--- src/rtl/ssp_rx_deframer.sv ---
// ssp_rx_deframer
// Receive-side SSP deframer: samples the serial line (SSPCLKIN, SSPFSSIN,
// SSPRXD) in the PCLK domain, detects frame starts on falling bit-clock edges,
// deserializes MSB-first words and buffers them in a show-ahead FIFO.
// Status: OVERRUN (sticky), FRAME_ERR (one-cycle abort pulse), FRAME_CNT.
//
// Optional build macro: SSP_RX_SYNC_EN
//   defined   - two-flop synchronizer ahead of the input registers
//               (pin-to-word latency 5 PCLK edges)
//   undefined - single input register stage for PCLK-domain sources
//               (pin-to-word latency 3 PCLK edges)

module ssp_rx_deframer #(
    parameter int DATA_WIDTH = 8,
    parameter int FIFO_DEPTH = 4
) (
    input  logic                          PCLK,
    input  logic                          CLEAR,
    input  logic                          SSPCLKIN,
    input  logic                          SSPFSSIN,
    input  logic                          SSPRXD,
    input  logic                          RD_EN,
    input  logic                          CLR_OVR,
    output logic [DATA_WIDTH-1:0]         RD_DATA,
    output logic                          RX_EMPTY,
    output logic                          RX_FULL,
    output logic [$clog2(FIFO_DEPTH):0]   RX_LEVEL,
    output logic                          OVERRUN,
    output logic                          FRAME_ERR,
    output logic [7:0]                    FRAME_CNT,
    output logic                          BUSY
);

    localparam int AW = $clog2(FIFO_DEPTH);
    localparam int CW = $clog2(DATA_WIDTH);

    typedef enum logic [1:0] {
        ST_IDLE,
        ST_SHIFT,
        ST_PUSH
    } state_t;

    state_t state, state_next;

    // Serial line after the optional synchronizer, packed {clk, fss, rxd}
    logic [2:0] line_in;

`ifdef SSP_RX_SYNC_EN
    logic [2:0] sync_1;
    logic [2:0] sync_2;

    // Two-flop synchronizer for line inputs arriving from another clock domain
    // NOTE: sequential state uses non-blocking assignments so every flop
    // samples pre-edge values regardless of statement or process order.
    always_ff @(posedge PCLK or posedge CLEAR) begin
        if (CLEAR) begin
            sync_1 <= '0;
            sync_2 <= '0;
        end else begin
            sync_1 <= {SSPCLKIN, SSPFSSIN, SSPRXD};
            sync_2 <= sync_1;
        end
    end

    assign line_in = sync_2;
`else
    assign line_in = {SSPCLKIN, SSPFSSIN, SSPRXD};
`endif

    logic s_clk;
    logic s_fss;
    logic s_rxd;
    logic s_clk_d;
    logic fall;

    // Input register stage plus delayed bit clock for fall detection
    always_ff @(posedge PCLK or posedge CLEAR) begin
        if (CLEAR) begin
            s_clk   <= 1'b0;
            s_fss   <= 1'b0;
            s_rxd   <= 1'b0;
            s_clk_d <= 1'b0;
        end else begin
            {s_clk, s_fss, s_rxd} <= line_in;
            s_clk_d               <= s_clk;
        end
    end

    // Data and sync are only trusted on a bit-clock falling edge, since the
    // transmitter launches on the rising edge.
    assign fall = s_clk_d & ~s_clk;

    logic [CW-1:0]         bit_cnt;
    logic [DATA_WIDTH-1:0] shreg;

    // FSM state register
    always_ff @(posedge PCLK or posedge CLEAR) begin
        if (CLEAR) begin
            state <= ST_IDLE;
        end else begin
            state <= state_next;
        end
    end

    // FSM next-state logic
    // NOTE: every always_comb output gets a default first so no latch is
    // inferred on paths that do not assign it.
    always_comb begin
        state_next = state;
        case (state)
            ST_IDLE: begin
                if (fall && s_fss) begin
                    state_next = ST_SHIFT;
                end
            end
            ST_SHIFT: begin
                if (fall && !s_fss && bit_cnt == CW'(DATA_WIDTH - 1)) begin
                    state_next = ST_PUSH;
                end
            end
            ST_PUSH: begin
                state_next = ST_IDLE;
            end
            default: begin
                state_next = ST_IDLE;
            end
        endcase
    end

    logic start_frame;
    logic shift_bit;
    logic abort_frame;
    logic push_word;

    // FSM output decode: datapath strobes and BUSY
    always_comb begin
        start_frame = 1'b0;
        shift_bit   = 1'b0;
        abort_frame = 1'b0;
        push_word   = 1'b0;
        BUSY        = 1'b0;
        case (state)
            ST_IDLE: begin
                start_frame = fall & s_fss;
            end
            ST_SHIFT: begin
                BUSY        = 1'b1;
                shift_bit   = fall & ~s_fss;
                abort_frame = fall & s_fss;
            end
            ST_PUSH: begin
                BUSY      = 1'b1;
                push_word = 1'b1;
            end
            default: begin
                BUSY = 1'b0;
            end
        endcase
    end

    // Deserializer: an early FSS restarts the bit count and drops the partial word
    always_ff @(posedge PCLK or posedge CLEAR) begin
        if (CLEAR) begin
            bit_cnt <= '0;
            shreg   <= '0;
        end else if (start_frame || abort_frame) begin
            bit_cnt <= '0;
        end else if (shift_bit) begin
            shreg   <= {shreg[DATA_WIDTH-2:0], s_rxd};
            bit_cnt <= bit_cnt + CW'(1);
        end
    end

    // Abort pulse, registered so it lasts exactly one cycle
    always_ff @(posedge PCLK or posedge CLEAR) begin
        if (CLEAR) begin
            FRAME_ERR <= 1'b0;
        end else begin
            FRAME_ERR <= abort_frame;
        end
    end

    logic [DATA_WIDTH-1:0] mem [FIFO_DEPTH];
    logic [AW:0]           wr_ptr;
    logic [AW:0]           rd_ptr;
    logic                  pop;
    logic                  wr_en;
    logic                  drop;

    // A full FIFO still accepts the word when the host pops in the same cycle.
    assign pop   = RD_EN & ~RX_EMPTY;
    assign wr_en = push_word & (~RX_FULL | pop);
    assign drop  = push_word & RX_FULL & ~pop;

    // FIFO storage; cleared on reset so RD_DATA reads 0 while empty
    // NOTE: the storage array is reset here on purpose; without it RD_DATA
    // would show stale or X data when empty after CLEAR.
    always_ff @(posedge PCLK or posedge CLEAR) begin
        if (CLEAR) begin
            for (int i = 0; i < FIFO_DEPTH; i++) begin
                mem[i] <= '0;
            end
        end else if (wr_en) begin
            mem[wr_ptr[AW-1:0]] <= shreg;
        end
    end

    // FIFO pointers with wrap bit
    always_ff @(posedge PCLK or posedge CLEAR) begin
        if (CLEAR) begin
            wr_ptr <= '0;
            rd_ptr <= '0;
        end else begin
            if (wr_en) begin
                wr_ptr <= wr_ptr + (AW + 1)'(1);
            end
            if (pop) begin
                rd_ptr <= rd_ptr + (AW + 1)'(1);
            end
        end
    end

    // Sticky overrun; a drop in the same cycle as CLR_OVR keeps it set
    always_ff @(posedge PCLK or posedge CLEAR) begin
        if (CLEAR) begin
            OVERRUN <= 1'b0;
        end else if (drop) begin
            OVERRUN <= 1'b1;
        end else if (CLR_OVR) begin
            OVERRUN <= 1'b0;
        end
    end

    // Completed-frame counter, including dropped words, wrapping at 255
    always_ff @(posedge PCLK or posedge CLEAR) begin
        if (CLEAR) begin
            FRAME_CNT <= '0;
        end else if (push_word) begin
            FRAME_CNT <= FRAME_CNT + 8'd1;
        end
    end

    assign RX_EMPTY = (wr_ptr == rd_ptr);
    assign RX_FULL  = (wr_ptr[AW-1:0] == rd_ptr[AW-1:0]) && (wr_ptr[AW] != rd_ptr[AW]);
    assign RX_LEVEL = wr_ptr - rd_ptr;
    assign RD_DATA  = mem[rd_ptr[AW-1:0]];

endmodule

--- config.mk ---
export PLATFORM = asap7
export DESIGN_NAME = ssp_rx_deframer
export DESIGN_NICKNAME = d
export VERILOG_FILES = /design/src/rtl/ssp_rx_deframer.sv
export SDC_FILE = /design/constraint.sdc
export NUM_CORES = 1
export LEC_CHECK = 0
export BUFFER_PORTS_ARGS = -buffer_cell BUFx2_ASAP7_75t_R
export CAP_MARGIN = 10
export CORE_ASPECT_RATIO = 0.9
export CORE_MARGIN = 0.75
export CORE_UTILIZATION = 38
export CORNER = BC
export DETAILED_ROUTE_END_ITERATION = 8
export PLACE_DENSITY_LB_ADDON = 0.25
export RECOVER_POWER = 50
export SYNTH_ARGS = -nofsm -noshare
export SYNTH_HDL_FRONTEND = slang
export SYNTH_SLANG_ARGS = --single-unit
--- constraint.sdc ---
# times in ps, capacitances in fF
create_clock -name PCLK -period 170 [get_ports PCLK]
set_input_delay 0 -clock PCLK [delete_from_list [all_inputs] [get_ports PCLK]]
set_output_delay 0 -clock PCLK [all_outputs]
set_load 1 [all_outputs]
==> flow_summary.json <==
{
  "yosys.area.top_type_share": 0.506,
  "fmax_mhz": 4910,
  "holdWs_ps": 3.96,
  "cp.required_ps": 170,
  "fin_crit_sh": 1.20,
  "synth_cell_types": 32,
  "clock-sinks": 65,
  "cp_max_fo": 3,
  "globalRouteOverflowTotal": 0,
  "drv_cap": 0,
  "synth_area_leader_cell": "DFFASRHQNx1",
  "design.core.area_um2": 125,
  "drcViolationCount": 0,
  "critical_path.top_delay_family": "buffers and inverters",
  "syn_avg_cell_area_um2": 0.161,
  "max_stage_delay_ps": 44,
  "async_reset_ff_frac": 1.00,
  "setup_violations": 51,
  "fp-row-count": 39,
  "io_pins": 31,
  "cts_root_buffer": "BUFx4",
  "ys_warn_count": 1,
  "ant_nets": 0,
  "status": "finished with violations",
  "synthFlopType": "DFFASRHQNx1",
  "max-clock-path-buffers": 2,
  "post-place-ws_ps": -3.65,
  "wire_per_inst_um": 1.76,
  "grt_first_pass_wirelength_mm": 1.59,
  "final_cells": 558,
  "relSlewSlack": 0.756,
  "initial_core_util": 0.389,
  "first_iter_violations": 61,
  "p_per_area_mw_per_mm2": 31900,
  "port_buffers": 30,
  "path_class": "flip-flop to primary output",
  "grt_pass1_vias": 3238,
  "die_w_um": 13.4,
  "gp_congestion": 0.543,
  "cts_max_level": 3,
  "vias_per_cell": 6.19,
  "rsz0062_at_grt": "yes",
  "min_period_ps": 204,
  "ys_top_cells_by_area": "DFFASRHQNx1 (51%), AOI21x1 (9.8%), XNOR2x2 (4.6%), AND3x2 (4.0%), OAI21x1 (2.9%)",
  "syn_to_final_growth_pct": 32.5,
  "grt_max_degree": 24,
  "wl_um": 980,
  "failed_checks": "negative setup slack",
  "cp_slowest_cell": "DFFASRHQNx1",
  "critPathMostFrequentCell": "BUFx3",
  "cts_inserted_buffers": 9,
  "die_height_um": 12.2,
  "cp.buffers_inverters": 6,
  "vdd.ir_drop.worst_mv": 6.72,
  "max_slew.worst_pin.slew_ps": 78.0,
  "slew_viol_final": 0,
  "end_kind": "primary output",
  "setup_ws_ps": -33.5,
  "drt-pass1-iter-count": 4,
  "place_inst": 490,
  "vias": 3453,
  "netlist_area_um2": 48.7,
  "track_usage": 0.0776,
  "diodes": 0,
  "min_path_type": "primary input to flip-flop",
  "hpwlAfterDp_um": 670,
  "die-area_um2": 164,
  "hold_violations": 0,
  "cts_tree": "built",
  "clk_latency_ps": 47,
  "leakage_nw": 39.9,
  "ys_ff_latch": 65,
  "utilization": 0.516,
  "clkTransAtPathRegs_ps": 17,
  "layout.nets": 483,
  "drive_gt1_frac": 0.463,
  "yosysSeqAreaShare": 0.506,
  "start_kind": "flip-flop",
  "syn_inst": 303,
  "power_mw": 2.06,
  "critPathArrivalTime_ps": 204,
  "path_cells": "BUFx3 > XNOR2x1 > INVx4 > BUFx6f > OR3x1 > BUFx3 > INVx2 > BUFx3",
  "fin_worst_skew_ps": 3.49
}
-- final timing paths --
check	startpoint	end	slack [ps]	cells after the start
setup / recovery	rd_ptr[0]$_DFFE_PP0P_	RX_EMPTY	-34	8
hold reg to reg	s_clk$_DFF_PP0_	s_clk_d$_DFF_PP0_	39	1
hold / removal	CLR_OVR	OVERRUN$_DFFE_PP0P_	4	6
min in group asynchronous	CLEAR	rd_ptr[2]$_DFFE_PP0P_	21	6
max in group asynchronous	CLEAR	mem[6]$_DFFE_PP0P_	127	6
setup reg to reg	rd_ptr[1]$_DFFE_PP0P_	mem[2]$_DFFE_PP0P_	-22	7
-- layout make-up --
cell class / instances / area (um^2)
Fill cell: 662 / 60.6
Multi-Input combinational cell: 186 / 20.8
Clock buffer: 14 / 1.44
Timing Repair Buffer: 115 / 10.7
Tie cell: 65 / 2.84
Tap cell: 78 / 2.27
Inverter: 33 / 1.65
Sequential cell: 65 / 24.6
Clock inverter: 2 / 0.146
-- cell usage after synthesis (all sizes together), types with 4 or more instances --
cell type / number
DFFASRHQN: 65
AOI21: 41
INV: 33
AND3: 27
BUF: 18
NAND2: 15
XNOR2: 15
OAI21: 12
AND2: 10
OA21: 10
OR2: 10
OA211: 9
AO21: 8
AND4: 5
NOR2: 5
OR3: 5
OR4: 4
OR5: 4
-- worst register-to-register path, stage by stage, from the launching register on --
cell	delay (ps)
DFFASRHQNx1	50
BUFx3	21
BUFx3	14
XNOR2x2	20
AND4x2	30
NOR2x2	13
BUFx6f	19
AOI21x1	10
-- metal layers --
layer	up-vias	wire, um	track usage
M1	1295	-	-
M2	1983	395	0.175
M3	143	498	0.158
M4	32	59	0.0184
M5	0	28	0.0298
M6	0	0	0
M7	-	0	0
-- cells by family after synthesis --
family / synth area share
buf+inv: 0.0713
simple gates: 0.171
other cells: 0.000899
flops: 0.506
fa+ha+maj: 0.00420
xor+xnor: 0.0563
compound gates: 0.190
-- where the power goes --
part	internal [mW]	leakage (nW)	switching (mW)	total (mW)
Sequential	0.559	7.85	0.105	0.664
Combinational	0.573	30.9	0.415	0.988
Clock	0.201	1.19	0.204	0.405
-- what timing repair did --
item | CTS | global route
gates cloned | 4 | 2
setup buffers | 12 | 9
gates resized for setup | 43 | 12
hold buffers | 26 | 0
endpoints found under the hold margin | 30 | 0
endpoints found under the setup margin | 52 | 63
pin swaps | 16 | 8
-- cells in the final DEF, fill, tap and decap left out, types with 5 or more instances in the layout --
cell type     n
AO21x1        8
OAI21x1      12
AND3x2       19
OR2x2        10
NAND2x2       7
DFFASRHQNx1  65
INVx1        26
OR3x1         5
OA211x2       9
BUFx4         9
XNOR2x2      14
OA21x2       10
TIEHIx1      65
AND3x1        8
BUFx3        48
BUFx2        50
AND2x2       10
BUFx6f       20
NAND2x1       8
AOI21x1      41
-- registers in the layout (all words and copies together), names as in the netlist --
| register | count |
|---|---|
| s_rxd | 1 |
| s_fss | 1 |
| state | 2 |
| OVERRUN | 1 |
| s_clk_d | 1 |
| shreg | 8 |
| rd_ptr | 3 |
| FRAME_ERR | 1 |
| wr_ptr | 3 |
| mem | 32 |
| s_clk | 1 |
| FRAME_CNT | 8 |
| bit_cnt | 3 |
-- per-stage QoR --
step,area [um^2],setup TNS (ps)
final,64.5,-898
after global routing,64.5,-1208
after CTS,63.4,-1075
after detailed placement,57.4,-49.9
after global placement,57.4,-23.5
after floorplan,51.7,-373
Note: power is estimated with default switching activity, not from simulation.
